==> src/rtl/rv32_branch_predictor_pkg.sv <==
// Shared types for the fetch-side branch predictor: branch op encoding,
// 2-bit confidence counter and sweep FSM states.
package rv32_branch_predictor_pkg;

  typedef logic [31:0] rv32_word;

  typedef enum logic [3:0] {
    OP_NONE = 4'd0,
    OP_BEQ  = 4'd1,
    OP_BNE  = 4'd2,
    OP_BLT  = 4'd3,
    OP_BGE  = 4'd4,
    OP_BLTU = 4'd5,
    OP_BGEU = 4'd6,
    OP_J    = 4'd7
  } branch_op_t;

  typedef logic [1:0] ctr2_t;

  localparam ctr2_t CTR_SNT = 2'd0;
  localparam ctr2_t CTR_WNT = 2'd1;
  localparam ctr2_t CTR_WT  = 2'd2;
  localparam ctr2_t CTR_ST  = 2'd3;

  typedef logic [0:0] bp_state_t;

  localparam bp_state_t BP_IDLE  = 1'b0;
  localparam bp_state_t BP_CLEAR = 1'b1;

  // Ops that the predictor learns from; anything else is resolved but ignored.
  function automatic logic is_branch_op(input branch_op_t op);
    logic r;
    case (op)
      OP_BEQ, OP_BNE, OP_BLT, OP_BGE, OP_BLTU, OP_BGEU, OP_J: r = 1'b1;
      default:                                                r = 1'b0;
    endcase
    return r;
  endfunction

endpackage

==> src/rtl/rv32_sat_counter2.sv <==
// Next-state function of a 2-bit saturating confidence counter; a forced
// update (unconditional jump) pins the counter at strongly-taken.
module rv32_sat_counter2
  import rv32_branch_predictor_pkg::*;
(
  input  ctr2_t i_ctr,
  input  logic  i_taken,
  input  logic  i_force_strong,
  output ctr2_t o_next
);

  // Saturating step, or force to strongly-taken
  always_comb begin
    o_next = i_ctr;
    if (i_force_strong) begin
      o_next = CTR_ST;
    end else begin
      case (i_ctr)
        CTR_SNT: o_next = i_taken ? CTR_WNT : CTR_SNT;
        CTR_WNT: o_next = i_taken ? CTR_WT  : CTR_SNT;
        CTR_WT:  o_next = i_taken ? CTR_ST  : CTR_WNT;
        CTR_ST:  o_next = i_taken ? CTR_ST  : CTR_WT;
        default: o_next = CTR_SNT;
      endcase
    end
  end

endmodule

==> src/rtl/rv32_branch_predictor.sv <==
// Direct-mapped fetch-side predictor trained by resolved branches from execute.
// Provides zero-latency lookup, mispredict flagging, invalidate sweep and stats.
module rv32_branch_predictor
  import rv32_branch_predictor_pkg::*;
#(
  parameter int ENTRIES  = 16,
  parameter int TAG_BITS = 8
)
(
  input  logic        clk,
  input  logic        resetn,
  input  rv32_word    fetch_pc,
  output logic        pred_taken,
  output rv32_word    pred_target,
  input  logic        resolve_valid,
  input  rv32_word    resolve_pc,
  input  branch_op_t  resolve_op,
  input  logic        resolve_taken,
  input  rv32_word    resolve_target,
  input  logic        resolve_pred_taken,
  input  rv32_word    resolve_pred_target,
  output logic        mispredict,
  input  logic        invalidate,
  output logic        busy,
  output logic [31:0] resolve_count,
  output logic [31:0] mispredict_count
);

  localparam int IDX_BITS = $clog2(ENTRIES);

  typedef logic [IDX_BITS-1:0] idx_t;
  typedef logic [TAG_BITS-1:0] tag_t;

  localparam idx_t SWEEP_LAST = idx_t'(ENTRIES - 1);

  logic [ENTRIES-1:0] r_valid;
  tag_t               r_tag    [ENTRIES];
  ctr2_t              r_ctr    [ENTRIES];
  rv32_word           r_target [ENTRIES];

  bp_state_t   r_state;
  idx_t        r_sweep;
  logic [31:0] r_resolve_count;
  logic [31:0] r_mispredict_count;

  idx_t  w_fetch_idx;
  tag_t  w_fetch_tag;
  idx_t  w_res_idx;
  tag_t  w_res_tag;
  logic  w_busy;
  logic  w_fetch_hit;
  logic  w_pred_taken;
  logic  w_mispredict;
  logic  w_res_hit;
  logic  w_train;
  logic  w_is_jump;
  logic  w_upd_hit;
  logic  w_alloc;
  logic  w_wr_target;
  ctr2_t w_ctr_next;
  ctr2_t w_new_ctr;
  logic  w_unused_pc;

  assign w_fetch_idx = fetch_pc[IDX_BITS+1:2];
  assign w_fetch_tag = fetch_pc[IDX_BITS+2 +: TAG_BITS];
  assign w_res_idx   = resolve_pc[IDX_BITS+1:2];
  assign w_res_tag   = resolve_pc[IDX_BITS+2 +: TAG_BITS];
  assign w_unused_pc = ^resolve_pc;

  assign w_busy = (r_state == BP_CLEAR);

  // Lookup reads the registered table directly, so same-cycle updates are not bypassed
  assign w_fetch_hit  = r_valid[w_fetch_idx] && (r_tag[w_fetch_idx] == w_fetch_tag);
  assign w_pred_taken = !w_busy && w_fetch_hit && r_ctr[w_fetch_idx][1];

  assign w_mispredict = resolve_valid &&
                        ((resolve_taken != resolve_pred_taken) ||
                         (resolve_taken && (resolve_target != resolve_pred_target)));

  assign w_res_hit   = r_valid[w_res_idx] && (r_tag[w_res_idx] == w_res_tag);
  assign w_train     = resolve_valid && !w_busy && is_branch_op(resolve_op);
  assign w_is_jump   = (resolve_op == OP_J);
  assign w_upd_hit   = w_train && w_res_hit;
  assign w_alloc     = w_train && !w_res_hit && resolve_taken;
  assign w_wr_target = (w_upd_hit && (resolve_taken || w_is_jump)) || w_alloc;

  rv32_sat_counter2 u_ctr_next (
    .i_ctr          (r_ctr[w_res_idx]),
    .i_taken        (resolve_taken),
    .i_force_strong (w_is_jump),
    .o_next         (w_ctr_next)
  );

  // New allocations start weakly-taken, jumps strongly-taken
  always_comb begin
    w_new_ctr = w_ctr_next;
    if (w_alloc) begin
      if (w_is_jump) begin
        w_new_ctr = CTR_ST;
      end else begin
        w_new_ctr = CTR_WT;
      end
    end else begin
      w_new_ctr = w_ctr_next;
    end
  end

  // Table payload: tag, counter and target carry no reset, gated by valid
  always_ff @(posedge clk) begin
    if (w_upd_hit || w_alloc) begin
      r_tag[w_res_idx] <= w_res_tag;
      r_ctr[w_res_idx] <= w_new_ctr;
    end
    if (w_wr_target) begin
      r_target[w_res_idx] <= resolve_target;
    end
  end

  // Sweep FSM and valid bits; a new invalidate during CLEAR restarts at entry 0
  always_ff @(posedge clk or negedge resetn) begin
    if (!resetn) begin
      r_state <= BP_IDLE;
      r_sweep <= {IDX_BITS{1'b0}};
      r_valid <= {ENTRIES{1'b0}};
    end else begin
      case (r_state)
        BP_IDLE: begin
          if (w_alloc) begin
            r_valid[w_res_idx] <= 1'b1;
          end
          if (invalidate) begin
            r_state <= BP_CLEAR;
            r_sweep <= {IDX_BITS{1'b0}};
          end
        end
        BP_CLEAR: begin
          r_valid[r_sweep] <= 1'b0;
          if (invalidate) begin
            r_sweep <= {IDX_BITS{1'b0}};
          end else if (r_sweep == SWEEP_LAST) begin
            r_state <= BP_IDLE;
            r_sweep <= {IDX_BITS{1'b0}};
          end else begin
            r_sweep <= r_sweep + idx_t'(1);
          end
        end
        default: begin
          r_state <= BP_IDLE;
          r_sweep <= {IDX_BITS{1'b0}};
        end
      endcase
    end
  end

  // Resolve and mispredict statistics, counting even while sweeping
  always_ff @(posedge clk or negedge resetn) begin
    if (!resetn) begin
      r_resolve_count    <= 32'd0;
      r_mispredict_count <= 32'd0;
    end else begin
      if (resolve_valid) begin
        r_resolve_count <= r_resolve_count + 32'd1;
      end
      if (w_mispredict) begin
        r_mispredict_count <= r_mispredict_count + 32'd1;
      end
    end
  end

  assign pred_taken       = w_pred_taken;
  assign pred_target      = w_pred_taken ? r_target[w_fetch_idx] : (fetch_pc + 32'd4);
  assign mispredict       = w_mispredict;
  assign busy             = w_busy;
  assign resolve_count    = r_resolve_count;
  assign mispredict_count = r_mispredict_count;

endmodule

==> config.mk <==
export PLATFORM = asap7
export DESIGN_NAME = rv32_branch_predictor
export DESIGN_NICKNAME = d
export VERILOG_FILES = /design/src/rtl/rv32_branch_predictor_pkg.sv /design/src/rtl/rv32_sat_counter2.sv /design/src/rtl/rv32_branch_predictor.sv
export SDC_FILE = /design/constraint.sdc
export NUM_CORES = 1
export LEC_CHECK = 0
export BUFFER_PORTS_ARGS = -buffer_cell BUFx2_ASAP7_75t_R
export CORE_MARGIN = 1.5
export CORE_UTILIZATION = 35
export CORNER = TC
export CTS_CLUSTER_SIZE = 25
export DETAILED_ROUTE_END_ITERATION = 10
export PLACE_DENSITY = 0.63
export SKIP_LAST_GASP = 1
export SLEW_MARGIN = 20
export SYNTH_ARGS = -nofsm -noshare
export SYNTH_HDL_FRONTEND = slang
export SYNTH_SLANG_ARGS = --single-unit
==> constraint.sdc <==
# times in ps, capacitances in fF
create_clock -name clk -period 1600 [get_ports clk]
set_clock_uncertainty 15 [all_clocks]
set_input_delay 80 -clock clk [delete_from_list [all_inputs] [get_ports clk]]
set_output_delay 80 -clock clk [all_outputs]
set_load 1 [all_outputs]
# ---- Word level (Yosys, flattened, before mapping)
# Memory sizes are Yosys's and may differ from the RTL's.
# Cells that the tools add are included.
dict set report op_classes {
  add_sub_neg 4
  order_cmp 5
  n_eq_ne 17
  n_mux 32
  bitwise_logic 4
  n_reduce_logical 22
}
# cell count
set op_table {}
lappend op_table {{$add 32x1->32 const B} 2}
lappend op_table {{$add 32x3->32 const B} 1}
lappend op_table {{$mux 32} 1}
lappend op_table {{$ne 32x32->1} 1}
lappend op_table {{$pmux 16 s2} 1}
lappend op_table {{$and 16x16->16} 1}
lappend op_table {{$eq 4x3->1 const B} 4}
lappend op_table {{$eq 8x8->1} 2}
lappend op_table {{$mux 16} 1}
lappend op_table {{$not 16->16} 1}
lappend op_table {{$or 16x16->16} 1}
lappend op_table {{$lt 4x5->1 const B} 3}
lappend op_table {{$mux 1} 15}
lappend op_table {{$logic_and 1x1->1} 14}
lappend op_table {{$mux 4} 3}
lappend op_table {{$bmux 1 s4} 2}
lappend op_table {{$demux 1 s4} 2}
lappend op_table {{$eq 4x2->1 const B} 2}
lappend op_table {{$ge 4x1->1 const B} 2}
lappend op_table {{$mux 2} 4}
lappend op_table {{$pmux 2 s4} 1}
lappend op_table {{$pmux 4 s2} 1}
lappend op_table {{$reduce_or 7->1} 1}
lappend op_table {{$add 4x1->4 const B} 1}
lappend op_table {{other kinds (11)} 17}
dict set report word_totals {
  ff_bits 85
  ramBits 672
  in_bits 138
  out_inout_bits 99
  elab_cells 92
  memories 3
}
# name words width read_ports rd_ports_with_merged_regs wr line
set memory_table {}
lappend memory_table {r_target 16 32 1 0 1 rv32_branch_predictor.sv:39} ;# rv32_word r_target [ENTRIES];
lappend memory_table {r_tag 16 8 2 0 1 rv32_branch_predictor.sv:37} ;# tag_t r_tag [ENTRIES];
lappend memory_table {r_ctr 16 2 2 0 1 rv32_branch_predictor.sv:38} ;# ctr2_t r_ctr [ENTRIES];

# ---- Logic depth before layout (Yosys ltp)
# Gate-level depths: netlist (run 1).
dict set report logic_depth {
  word_depth 9
  depth_mapped 17
  mapped_depth_nobuf 10
}

# ---- By module
# Synthesis (run 1) repeated with hierarchy kept, for this count alone.
dict set report hier_totals {
  cells_unflattened 4777
  area_unflattened_um2 592.254
}
# mod n_inst cells_each area_per_inst_um2 seq_area_each_um2
set modules_own_cells {}
lappend modules_own_cells {rv32_branch_predictor 1 4772 591.758 228.177}
lappend modules_own_cells {rv32_sat_counter2 1 5 0.496 0.000}

# ---- Least setup slack after synthesis (run 1)
# Ideal clock, no wire load.
dict set report synth_path {
  path_kind {input to output}
  start {input fetch_pc[2]}
  end {output pred_target[5]}
  arrival_ps 519.1
  required_time_ps 1505.0
  path_slack_ps 985.9
  path_stages 13
  n_path_buf 4
  cell_sequence {BUFx2 -> BUFx3 -> BUFx2 -> NAND2x1 -> OA211x2 -> OA33x2 -> NAND2x1 -> XNOR2x2 -> OR5x1 -> OR5x1 -> BUFx2 -> OA211x2 -> OR3x1}
}
dict set report synth_between {
  elab_chain_len 6
  word_cells_on_any_way 11
  classes_between {1 x add/sub; 1 x eq/ne; 3 x mux; 3 x reduce/logical; 3 x memory}
}
# element line
set synth_rtl {}
lappend synth_rtl {{start, declared} rv32_branch_predictor.sv:12} ;# input rv32_word fetch_pc,
lappend synth_rtl {{$mem_v2 16x8 or $bmux 1 s4 (tied branches)} -}
lappend synth_rtl {{$eq 8x8->1 or $mux 1 (tied branches)} rv32_branch_predictor.sv:73} ;# assign w_fetch_hit = r_valid[w_fetch_idx] && (r_tag[w_fetch_idx] == w_fetch_tag);
lappend synth_rtl {{$logic_and 1x1->1} rv32_branch_predictor.sv:73}
lappend synth_rtl {{$logic_and 1x1->1 (2 in series)} rv32_branch_predictor.sv:74} ;# assign w_pred_taken = !w_busy && w_fetch_hit && r_ctr[w_fetch_idx][1];
lappend synth_rtl {{$mux 32 *} rv32_branch_predictor.sv:171} ;# assign pred_target = w_pred_taken ? r_target[w_fetch_idx] : (fetch_pc + 32'd4);
lappend synth_rtl {{end, declared} rv32_branch_predictor.sv:14} ;# output rv32_word pred_target,
# Mark *: on every way between the ends. The rest lies on a longest branch, timed or not. The select of a mux whose other input is x is not followed.

# ---- Final worst setup path (run 1)
dict set report layout_path {
  start {input fetch_pc[3]}
  end {output pred_target[11]}
}
# The elaborated chain is that of the path after synthesis.

==> results.md, run 1 <==
- Mapped Avg Cell Area: 0.131 sq um
- Post-Place Cells: 4658
- IO Pins: 237
- Fin Setup TNS: 0 ps
- Row count: 149
- Post-Synthesis Cells: 4369
- Max-slew violations: 23
- #FFs+latches synth: 757
- Post-CTS setup buffer count: 0
- GP Congestion: 0.570
- Total track usage: 10.3%
- Reg2reg setup slack: 812 ps
- GRT overflow: 0
- Die X: 43.5 um
- WP data required: 1505 ps
- Drt drc: 0
- Via count: 43500
- Root buffer selected by CTS: BUFx8
- Share of layout cells above drive strength 1: 24.9%
- Clock transition at the registers of the reported paths: 18 ps
- TritonCTS buffer count: 44
- Fin nets: 4499
- Final period util: 57.3%
- Leakage: 538 nW
- Crit path time final: 916 ps
- Routed vias/inst: 9.11
- Cell Area, Synth: 573 sq um
- Die area: 1890 sq um
- Layout area overhead: 4.74%
- TritonCTS clock tree: done
- Register area share after synthesis: 39.8%
- CTS max path bufs: 3
- Total of max-cap violations: 0
- Ant. Diodes: 0
- DRC marker count from the first detailed-route iteration: 1114
- Worst Setup Path Type: input port to output port
- Cell area after layout: 601 sq um
- Core Region: 1630 sq um
- Slew Limit Headroom: -5.40%
- Worst-path fanout max: 78
- Number of global-route vias before repair: 36100
- HP Class: input port to flop
- WHS: 8.65 ps
- Die Height: 43.5 um
- Maximum clock rate: 1090 MHz
- Yosys warning total: 1
- Skew-Pair Late Insertion Delay: 112 ps
- Routed Antenna Nets: 0
- PwrDens: 1950 nW/um^2
- WL final: 17000 um
- Largest net degree at the start of global routing: 118
- Setup-failing EPs final: 0
- Finished Layout Cells: 4770
- Max rail drop VDD: 0.00111 V
- Crit end category: output port
- First-pass GRT wire length: 23800 um
- Number of port buffers: 216
- Clk sinks: 757
- Failing checks: max-slew violations
- Initial core utilization: 35.2%
- CTS H-Tree Depth: 2
- Hold-fix buffers, CTS: 23
- Unrepaired setup endpoints after global routing: no
- Hold Fails Final Rpt: 0
- Fraction of registers with async set/reset: 11.2%
- DRT Pass-1 Iters: 4
- Arr. time, crit path: 821 ps
- Status: finished with violations
- CP Launch Type: input port
- Tightest Pin Transition: 337 ps
- PostCTS Resize Cnt: 0
- Main flop type after synthesis: DFFHQNx1
- DP HPWL: 9860 um
- Placed instance area: 578 sq um
- Cell variety after synth: 38
- Routed wire per std cell: 3.56 um
[state kept, by name (all words and copies together) (netlist names)]
| name | cells |
|---|---|
| r_target | 512 |
| r_tag | 128 |
| mispredict_count | 32 |
| r_ctr | 32 |
| resolve_count | 32 |
| r_valid | 16 |
| r_sweep | 4 |
| busy | 1 |
[critical path: stages]
cell,delay (ps)
BUFx8,29
INVx4,40
BUFx6f,75
OA211x2,68
OR3x1,30
AO21x1,25
NAND2x1,17
XNOR2x2,39
OR5x1,46
OR5x1,49
BUFx3,47
INVx1,135
AOI21x1,52
BUFx2,36
[worst paths after layout]
| check | from | end | cells after the start |
|---|---|---|---|
| max in group asynchronous | resetn | mispredict_count[0]$_DFFE_PN0P_ | 4 |
| worst max register to register | r_tag[7][3]$_DFFE_PP_ | r_target[7][15]$_DFFE_PP_ | 13 |
| worst min-delay path | resolve_target[20] | r_target[2][20]$_DFFE_PP_ | 2 |
| worst min register to register | r_tag[7][0]$_DFFE_PP_ | r_tag[7][0]$_DFFE_PP_ | 1 |
| worst max-delay path | fetch_pc[3] | pred_target[11] | 14 |
| min in group asynchronous | resetn | resolve_count[30]$_DFFE_PN0P_ | 4 |
[metal layers]
metal	vias to the layer above	GRT usage (%)	wire length, um
M6	2	0	6
M3	3217	20.0	7900
M1	15200	-	-
M7	-	0.0204	4
M4	253	2.93	2160
M5	8	1.51	362
M2	24700	25.6	6530
[logic make-up after synthesis]
family          count (synthesis)  synth area share [%]
compound gates               1875                  35.1
xor+xnor                      116                  3.24
fa+ha+maj                       2                0.0458
buf+inv                       747                  7.97
flops                         757                  39.8
other cells                     1               0.00763
simple gates                  871                  13.9
[cell usage after synthesis (all sizes together), types with 3 or more instances]
library cell	n	area share, %
BUF	435	5.6
OR2	28	0.43
OR4	30	0.53
NAND3	11	0.31
AND2	173	2.6
OA211	212	4.3
OA33	3	0.076
AND4	90	1.6
DFFASRHQN	85	5.6
AO221	4	0.10
NAND2	216	3.3
OA222	59	1.8
AO21	825	13
AO22	6	0.14
AND5	10	0.20
AND3	107	1.6
XOR2	40	1.1
AOI211	33	1.0
OR3	131	2.0
OA22	33	0.84
OR5	13	0.26
OAI22	23	0.58
NOR2	61	0.93
OA21	84	1.5
DFFHQN	672	34
AOI22	6	0.15
AOI21	556	11
INV	312	2.4
OAI21	26	0.53
XNOR2	76	2.1
[report_power, final]
group	leakage (nW)	internal, W	switching, W	total, W
clock network	27.9	0.000224	0.000216	0.000440
logic	352	0.0000690	0.0000858	0.000155
registers	158	0.000565	0.0000126	0.000578
[area by class of cell]
class                           instances  area, sq um
Tap cell                              373         10.9
Clock inverter                          9         2.13
Inverter                              312         13.7
Sequential cell                       757          228
Multi-Input combinational cell       2864          300
Timing Repair Buffer                  297         25.4
Clock buffer                           73         17.0
Fill cell                            7443         1030
Tie cell                               85         3.72
[cells in the final DEF, fill, tap and decap left out, types with 5 or more instances in the layout]
cell           n
AND2x2       173
AND3x1       107
AND4x1        90
AND5x1        10
AO21x1       824
AO22x1         6
AOI211x1      33
AOI21x1      556
AOI22x1        6
BUFx10         9
BUFx16f       40
BUFx2        248
BUFx3         33
BUFx4f        10
BUFx6f        18
BUFx8          6
DFFASRHQNx1   85
DFFHQNx1     672
INVx1        309
INVx3          5
NAND2x1      216
NAND3x1       11
NOR2x1        61
OA211x2      212
OA21x2        84
OA222x2       59
OA22x2        33
OAI21x1       26
OAI22x1       23
OR2x2         28
OR3x1        131
OR4x1         30
OR5x1         13
TIEHIx1       85
XNOR2x2       76
XOR2x2        40
[through the flow]
stage / setup slack (ps) / utilization, % / total power (W)
global placement: 686 / 35.5 / 0.000748
CTS: 685 / 36.8 / 0.00117
global route: 670 / 36.9 / 0.00120
floorplan: 986 / - / 0.000711
finish: 684 / 36.9 / 0.00117
detailed placement: 687 / 35.5 / 0.000749
Power figures use the tool's default switching activity.
==> inputs of run 2 (changes only) <==
ABC_AREA = 1   (was default)
PLACE_DENSITY = 0.62   (was 0.63)
clock period = 873 ps   (was 1600 ps; I/O delays follow)
==> run 2 against run 1 <==
The run now ends clean. Sequential cell count stayed put. Sequential share of layout area decreased by 9.0 points. Sequential power up 82%. Global-route usage is 0.79 points lower. Synthesized area increased by 34%. Core utilization down 0.68 points. Highest routed layer unchanged.
==> results.md, run 2 <==
- Largest register FFs: 512
- Core Region: 2170 sq um
- Post-CTS setup buffer count: 0
- Post-Synthesis Cells: 5602
- WL M4: 1870 um
- Die area: 2480 sq um
- Status: complete, no violations
- Most frequent cells in the layout: OAI21x1, INVx1, DFFHQNx1, NAND2x1, NAND3x1
- Slowest cell on crit path: NOR2x1
- Layout area overhead: 2.60%
- Compound-gate portion of the synthesized area: 22.6%
- Crit end category: output port
- CTS H-Tree Depth: 2
- Max-slew violations: 0
- Leakage: 692 nW
- Routed vias/inst: 8.29
- CP Launch Type: input port
- PostCTS Resize Cnt: 0
- Synth cell count leaders: OAI21x1, INVx1, DFFHQNx1
- PwrDens: 3080 nW/um^2
- Area share of the largest cell type after synthesis: 25.6%
- Largest net degree at the start of global routing: 110
- TritonCTS buffer count: 46
- Die Height: 49.8 um
- Worst Setup Path Type: input port to output port
- HP Class: input port to asynchronous set/reset pin
- Register area share after synthesis: 29.8%
- Routed wire per std cell: 3.33 um
- Reg2Reg Depth: 15
- Int Power: 0.00174 W
- Clock share of power: 40.5%
- Adder-cell share of the synthesized area: 0%
- Clk sinks: 757
- Initial core utilization: 35.3%
- Row count: 172
- Unrepaired setup endpoints after global routing: no
- Skew-Pair Late Insertion Delay: 96 ps
- Number of global-route vias before repair: 43800
- DRC marker count from the first detailed-route iteration: 975
- #FFs+latches synth: 757
- Biggest regs: r_target (512), r_tag (128)
- Most common cell after layout, fill and taps aside: OAI21x1
- First-pass GRT wire length: 28700 um
- Xor and xnor fraction of the mapped netlist area: 2.20%
- DRT Pass-1 Iters: 4
- WL final: 20200 um
- Most flops, register: r_target
- Main flop type after synthesis: DFFHQNx1
- Fin nets: 5749
- Worst-path fanout max: 39
- Comb power frac: 16.4%
- Power Total: 0.00243 W
- Crit-path max cell delay: 104 ps
- Critical Path Most Common Cell: NOR2x1
- Yosys warning total: 1
- Share of layout cells above drive strength 1: 25.2%
- DP HPWL: 13100 um
- Arr. time, crit path: 668 ps
- WL M2: 7820 um
- Routed Antenna Nets: 0
- Setup-failing EPs final: 0
- CTS max path bufs: 3
- Maximum clock rate: 1380 MHz
- Reg2reg setup slack: 296 ps
- Tightest Pin Transition: 293 ps
- Slew Limit Headroom: 8.49%
- Via count: 50400
- Crit path time final: 727 ps
- Die X: 49.8 um
- Worst path cell trace: BUFx2 > INVx1 > NOR2x1 > BUFx3 > AOI221x1 > AOI21x1 > NOR2x1 > AND2x2 > OAI21x1 > NOR2x1 > BUFx3 > NAND3x1 > NAND2x1 > BUFx2
- Fraction of registers with async set/reset: 11.2%
- Fin Setup TNS: 0 ps
- Finished Layout Cells: 6073
- Final period util: 83.3%
- Total track usage: 9.48%
- GRT overflow: 0
- Simple logic cell fraction of the synthesized area: 33.6%
- WHS: 7.94 ps
- WP data required: 814 ps
- Sw frac: 28.1%
- Max rail drop VDD: 0.00189 V
- M3 Wirelength: 10100 um
- Cell variety after synth: 47
- Proportion of power drawn by flip-flops and latches: 43.1%
- Cell with the most instances after synthesis: OAI21x1
- Post-Place Cells: 5968
- IO Pins: 237
- Synth area leader: DFFHQNx1
- GP Congestion: 0.563
- Drt drc: 0
- Root buffer selected by CTS: BUFx16f
- Total of max-cap violations: 0
- TritonCTS clock tree: done
- Cell Area, Synth: 767 sq um
- Largest family of logic cells by synthesized area: simple AND/OR/NAND/NOR gates
- Mapped Avg Cell Area: 0.137 sq um
- Hold Fails Final Rpt: 0
- Top cells by area, synth: DFFHQNx1, OAI21x1, NAND3x1
- Hold-fix buffers, CTS: 23
- Number of port buffers: 216
- Clock transition at the registers of the reported paths: 16 ps
- Ant. Diodes: 0
- Sw power: 0.000680 W
run 2: area by class of cell:
cell class	instances	area, sq um
Clock inverter	12	1.37
Tap cell	431	12.6
Tie cell	85	3.72
Timing Repair Buffer	379	34.2
Multi-Input combinational cell	3512	448
Clock buffer	67	22.7
Fill cell	9844	1380
Sequential cell	757	228
Inverter	830	36.6
run 2: logic make-up after synthesis:
group / after synthesis
simple gates: 1952
compound gates: 1455
buf+inv: 1332
flops: 757
xor+xnor: 105
other cells: 1
run 2: worst paths after layout:
| path | startpoint | end |
|---|---|---|
| max in group asynchronous | resetn | r_valid[11]$_DFFE_PN0P_ |
| min reg2reg | r_ctr[0][0]$_DFFE_PP_ | r_ctr[0][0]$_DFFE_PP_ |
| max | fetch_pc[3] | pred_target[26] |
| min in group clk | resolve_target[0] | r_target[4][0]$_DFFE_PP_ |
| max reg2reg | r_tag[3][2]$_DFFE_PP_ | r_target[4][26]$_DFFE_PP_ |
| min | resetn | mispredict_count[30]$_DFFE_PN0P_ |
run 2: worst max-delay path: cells and delay by family:
family,cells,cell delay [ps]
and+or+nand+nor,6,235
buffers and inverters,5,279
AOI/OAI and AO/OA,3,81
run 2: power by group through the flow:
| stage | Clock (W) | Combinational (W) | Sequential, W |
|---|---|---|---|
| finish | 0.000982 | 0.000399 | 0.00105 |
| global route | 0.00102 | 0.000414 | 0.00104 |
| CTS | 0.000985 | 0.000397 | 0.00105 |
| detailed placement | 0 | 0.000394 | 0.00108 |
| global placement | 0 | 0.000393 | 0.00108 |
| floorplan | 0 | 0.000320 | 0.00108 |
run 2: metrics by stage:
step / setup slack, ps / cell area (sq um) / utilization, %
detailed placement: 110 / 760 / 35.0
CTS: 152 / 786 / 36.2
floorplan: 423 / 771 / -
global placement: 111 / 759 / 35.0
global route: 125 / 787 / 36.2
finish: 146 / 787 / 36.2
run 2: metal layers:
layer  share of wire [%]  GRT usage, %  up-vias
M6                 0.079             0        2
M1                     -             -    18000
M4                   9.3          1.71      329
M5                   2.2          1.38        7
M7                0.0050             0        -
M3                    50          19.7     2889
M2                    39          23.0    29100
==> inputs of run 3 (changes only) <==
clock period = 720 ps   (was 873 ps; I/O delays follow)
==> run 3 against run 2 <==
The flow now finishes with violations (max-slew violations). Clock-buffer cell count is 5 higher. Sequential share of layout area is 0.35 points lower. Register-to-register slack worse by 150 ps. Die area stayed put. Non-clock buffer count is 63 higher. Core utilization is 0.44 points higher. Critical path depth is 3 higher. First-iteration DRC count is 15% lower. Via count is 0.27% higher. Clock power is 27% higher. Largest cell class unchanged. Largest power group unchanged.
==> results.md, run 3 (synthesized netlist as in run 2, its figures left out) <==
- Status: finished with violations
- Failing checks: max-slew violations
- Reg area: 228 sq um
- GRT overflow: 0
- PwrDens: 3780 nW/um^2
- Leakage: 706 nW
- Global routing usage on M4: 2.12%
- Area occupied by multi-input gates: 448 sq um
- GP Congestion: 0.572
- Most flops, register: r_target
- Drt drc: 0
- Ant. Diodes: 0
- Crit end category: flop
- Max-slew violations: 21
- Fill cells: 9853
- DP HPWL: 13400 um
- Root buffer selected by CTS: BUFx16f
- Row count: 172
- Biggest regs: r_target (512), r_tag (128)
- Routing usage on M3: 19.5%
- Cell area after layout: 796 sq um
- CTS max path bufs: 3
- Core Region: 2170 sq um
- Proportion of power drawn by flip-flops and latches: 42.0%
- Slew Limit Headroom: -3.47%
- Routed vias/inst: 8.22
- First-pass GRT wire length: 28800 um
- CP Launch Type: input port
- PostCTS Resize Cnt: 0
- Setup-failing EPs final: 0
- Worst path cell trace: BUFx3 > INVx4 > NOR2x2 > AOI22x1 > AOI21x1 > NOR2x1 > INVx1 > OAI21x1 > NAND2x2 > INVx2 > NAND3x1 > OAI21x1 > BUFx3 > AOI21x1 > BUFx10 > NAND3x2 > NAND2x2
- WP data required: 791 ps
- Hold Fails Final Rpt: 0
- Sw power: 0.000846 W
- Crit path time final: 616 ps
- Largest net degree at the start of global routing: 106
- Initial core utilization: 35.3%
- Clock transition at the registers of the reported paths: 17 ps
- Comb power frac: 16.3%
- Number of global-route vias before repair: 44600
- Most frequent cells in the layout: OAI21x1, INVx1, DFFHQNx1, NAND2x1, NAND3x1
- Tightest Pin Transition: 331 ps
- Largest register FFs: 512
- Placed instance area: 766 sq um
- Skew-Pair Late Insertion Delay: 100 ps
- DRC marker count from the first detailed-route iteration: 830
- Worst-path fanout max: 35
- Dpl ws: 52.0 ps
- TritonCTS clock tree: done
- Routed Antenna Nets: 0
- Via count: 50500
- GR peak layer: M2
- Int Power: 0.00217 W
- Number of port buffers: 216
- Clk sinks: 757
- Fin nets: 5812
- Fin worst setup slack: 104 ps
- Total of max-cap violations: 0
- Total track usage: 9.51%
- Die X: 49.8 um
- Unrepaired setup endpoints after global routing: no
- Share of layout cells above drive strength 1: 26.1%
- Die Height: 49.8 um
- CTS H-Tree Depth: 2
- Final period util: 85.5%
- IO Pins: 237
- M2 global-route usage: 22.7%
- Die area: 2480 sq um
- WL final: 20200 um
- Worst Setup Path Type: input port to flop
- Sw frac: 28.1%
- Most common cell after layout, fill and taps aside: OAI21x1
- Fin Setup TNS: 0 ps
- Routed wire per std cell: 3.29 um
- Clock share of power: 41.6%
- Max rail drop VDD: 0.00269 V
- DRT Pass-1 Iters: 6
- HP Class: input port to flop
- Maximum clock rate: 1620 MHz
- TritonCTS buffer count: 46
- Slowest cell on crit path: NOR2x2
- Crit-path max cell delay: 69 ps
- Layout area overhead: 3.85%
- Arr. time, crit path: 687 ps
- Final core occ: 36.7%
==> run 3: cell count changes in the layout (fill, tap and decap cells not counted), sizes merged <==
cell	change
BUF	+68
CKINVDC	+3
INV	-3
==> run 3: critical path: cells and delay by family <==
kind / cells / cell delay (ps)
compound gates: 5 / 161
buf+inv: 6 / 220
simple gates: 6 / 180
==> run 3: power by group through the flow <==
| stage | clock network, W | registers, W | logic, W |
|---|---|---|---|
| 2_1_floorplan | 0 | 0.00130 | 0.000388 |
| 3_3_place_gp | 0 | 0.00131 | 0.000484 |
| 4_1_cts | 0.00126 | 0.00127 | 0.000491 |
| 5_1_grt | 0.00130 | 0.00127 | 0.000511 |
| 3_5_place_dp | 0 | 0.00131 | 0.000486 |
| 6_report | 0.00125 | 0.00127 | 0.000492 |
==> run 3: layout make-up <==
class,count,share of cell area [%]
timing repair buffer,442,5.19
sequential,757,28.6
clock buffer,72,3.02
tap,431,1.58
tie,85,0.467
multi-input combinational,3512,56.2
inverter,830,4.59
clock inverter,12,0.308
==> run 3: what timing repair did <==
item | 4_1_cts | 5_1_grt
setup buffers | 0 | 0
hold buffers | 45 | 0
endpoints found under the hold margin | 266 | 0
==> run 3: worst paths after layout <==
check | endpoint | start | slack [ps] | cells after the start
max | r_target[14][21]$_DFFE_PP_ | resolve_pc[2] | 104 | 17
min | r_target[5][28]$_DFFE_PP_ | resolve_target[28] | 12 | 3
max reg2reg | r_target[14][21]$_DFFE_PP_ | r_valid[7]$_DFFE_PN0P_ | 149 | 16
min reg2reg | r_ctr[9][0]$_DFFE_PP_ | r_ctr[9][0]$_DFFE_PP_ | 37 | 1
max in group asynchronous | r_valid[15]$_DFFE_PN0P_ | resetn | 612 | 5
min in group asynchronous | mispredict_count[4]$_DFFE_PN0P_ | resetn | 16 | 6
==> run 3: through the flow <==
step / total power (W) / std cells / hold WS (ps)
2_1_floorplan: 0.00169 / 5686 / -0.163
3_3_place_gp: 0.00179 / 6010 / 31.9
3_5_place_dp: 0.00179 / 6010 / 33.2
4_1_cts: 0.00302 / 6139 / 0.158
5_1_grt: 0.00308 / 6141 / 10.0
6_report: 0.00301 / 6141 / 12.4
==> run 3: metal layers <==
metal	routed length (um)	part of all wire (%)
M2	7750	38
M3	9900	49
M4	1990	9.8
M5	543	2.7
M6	0	0
M7	0	0
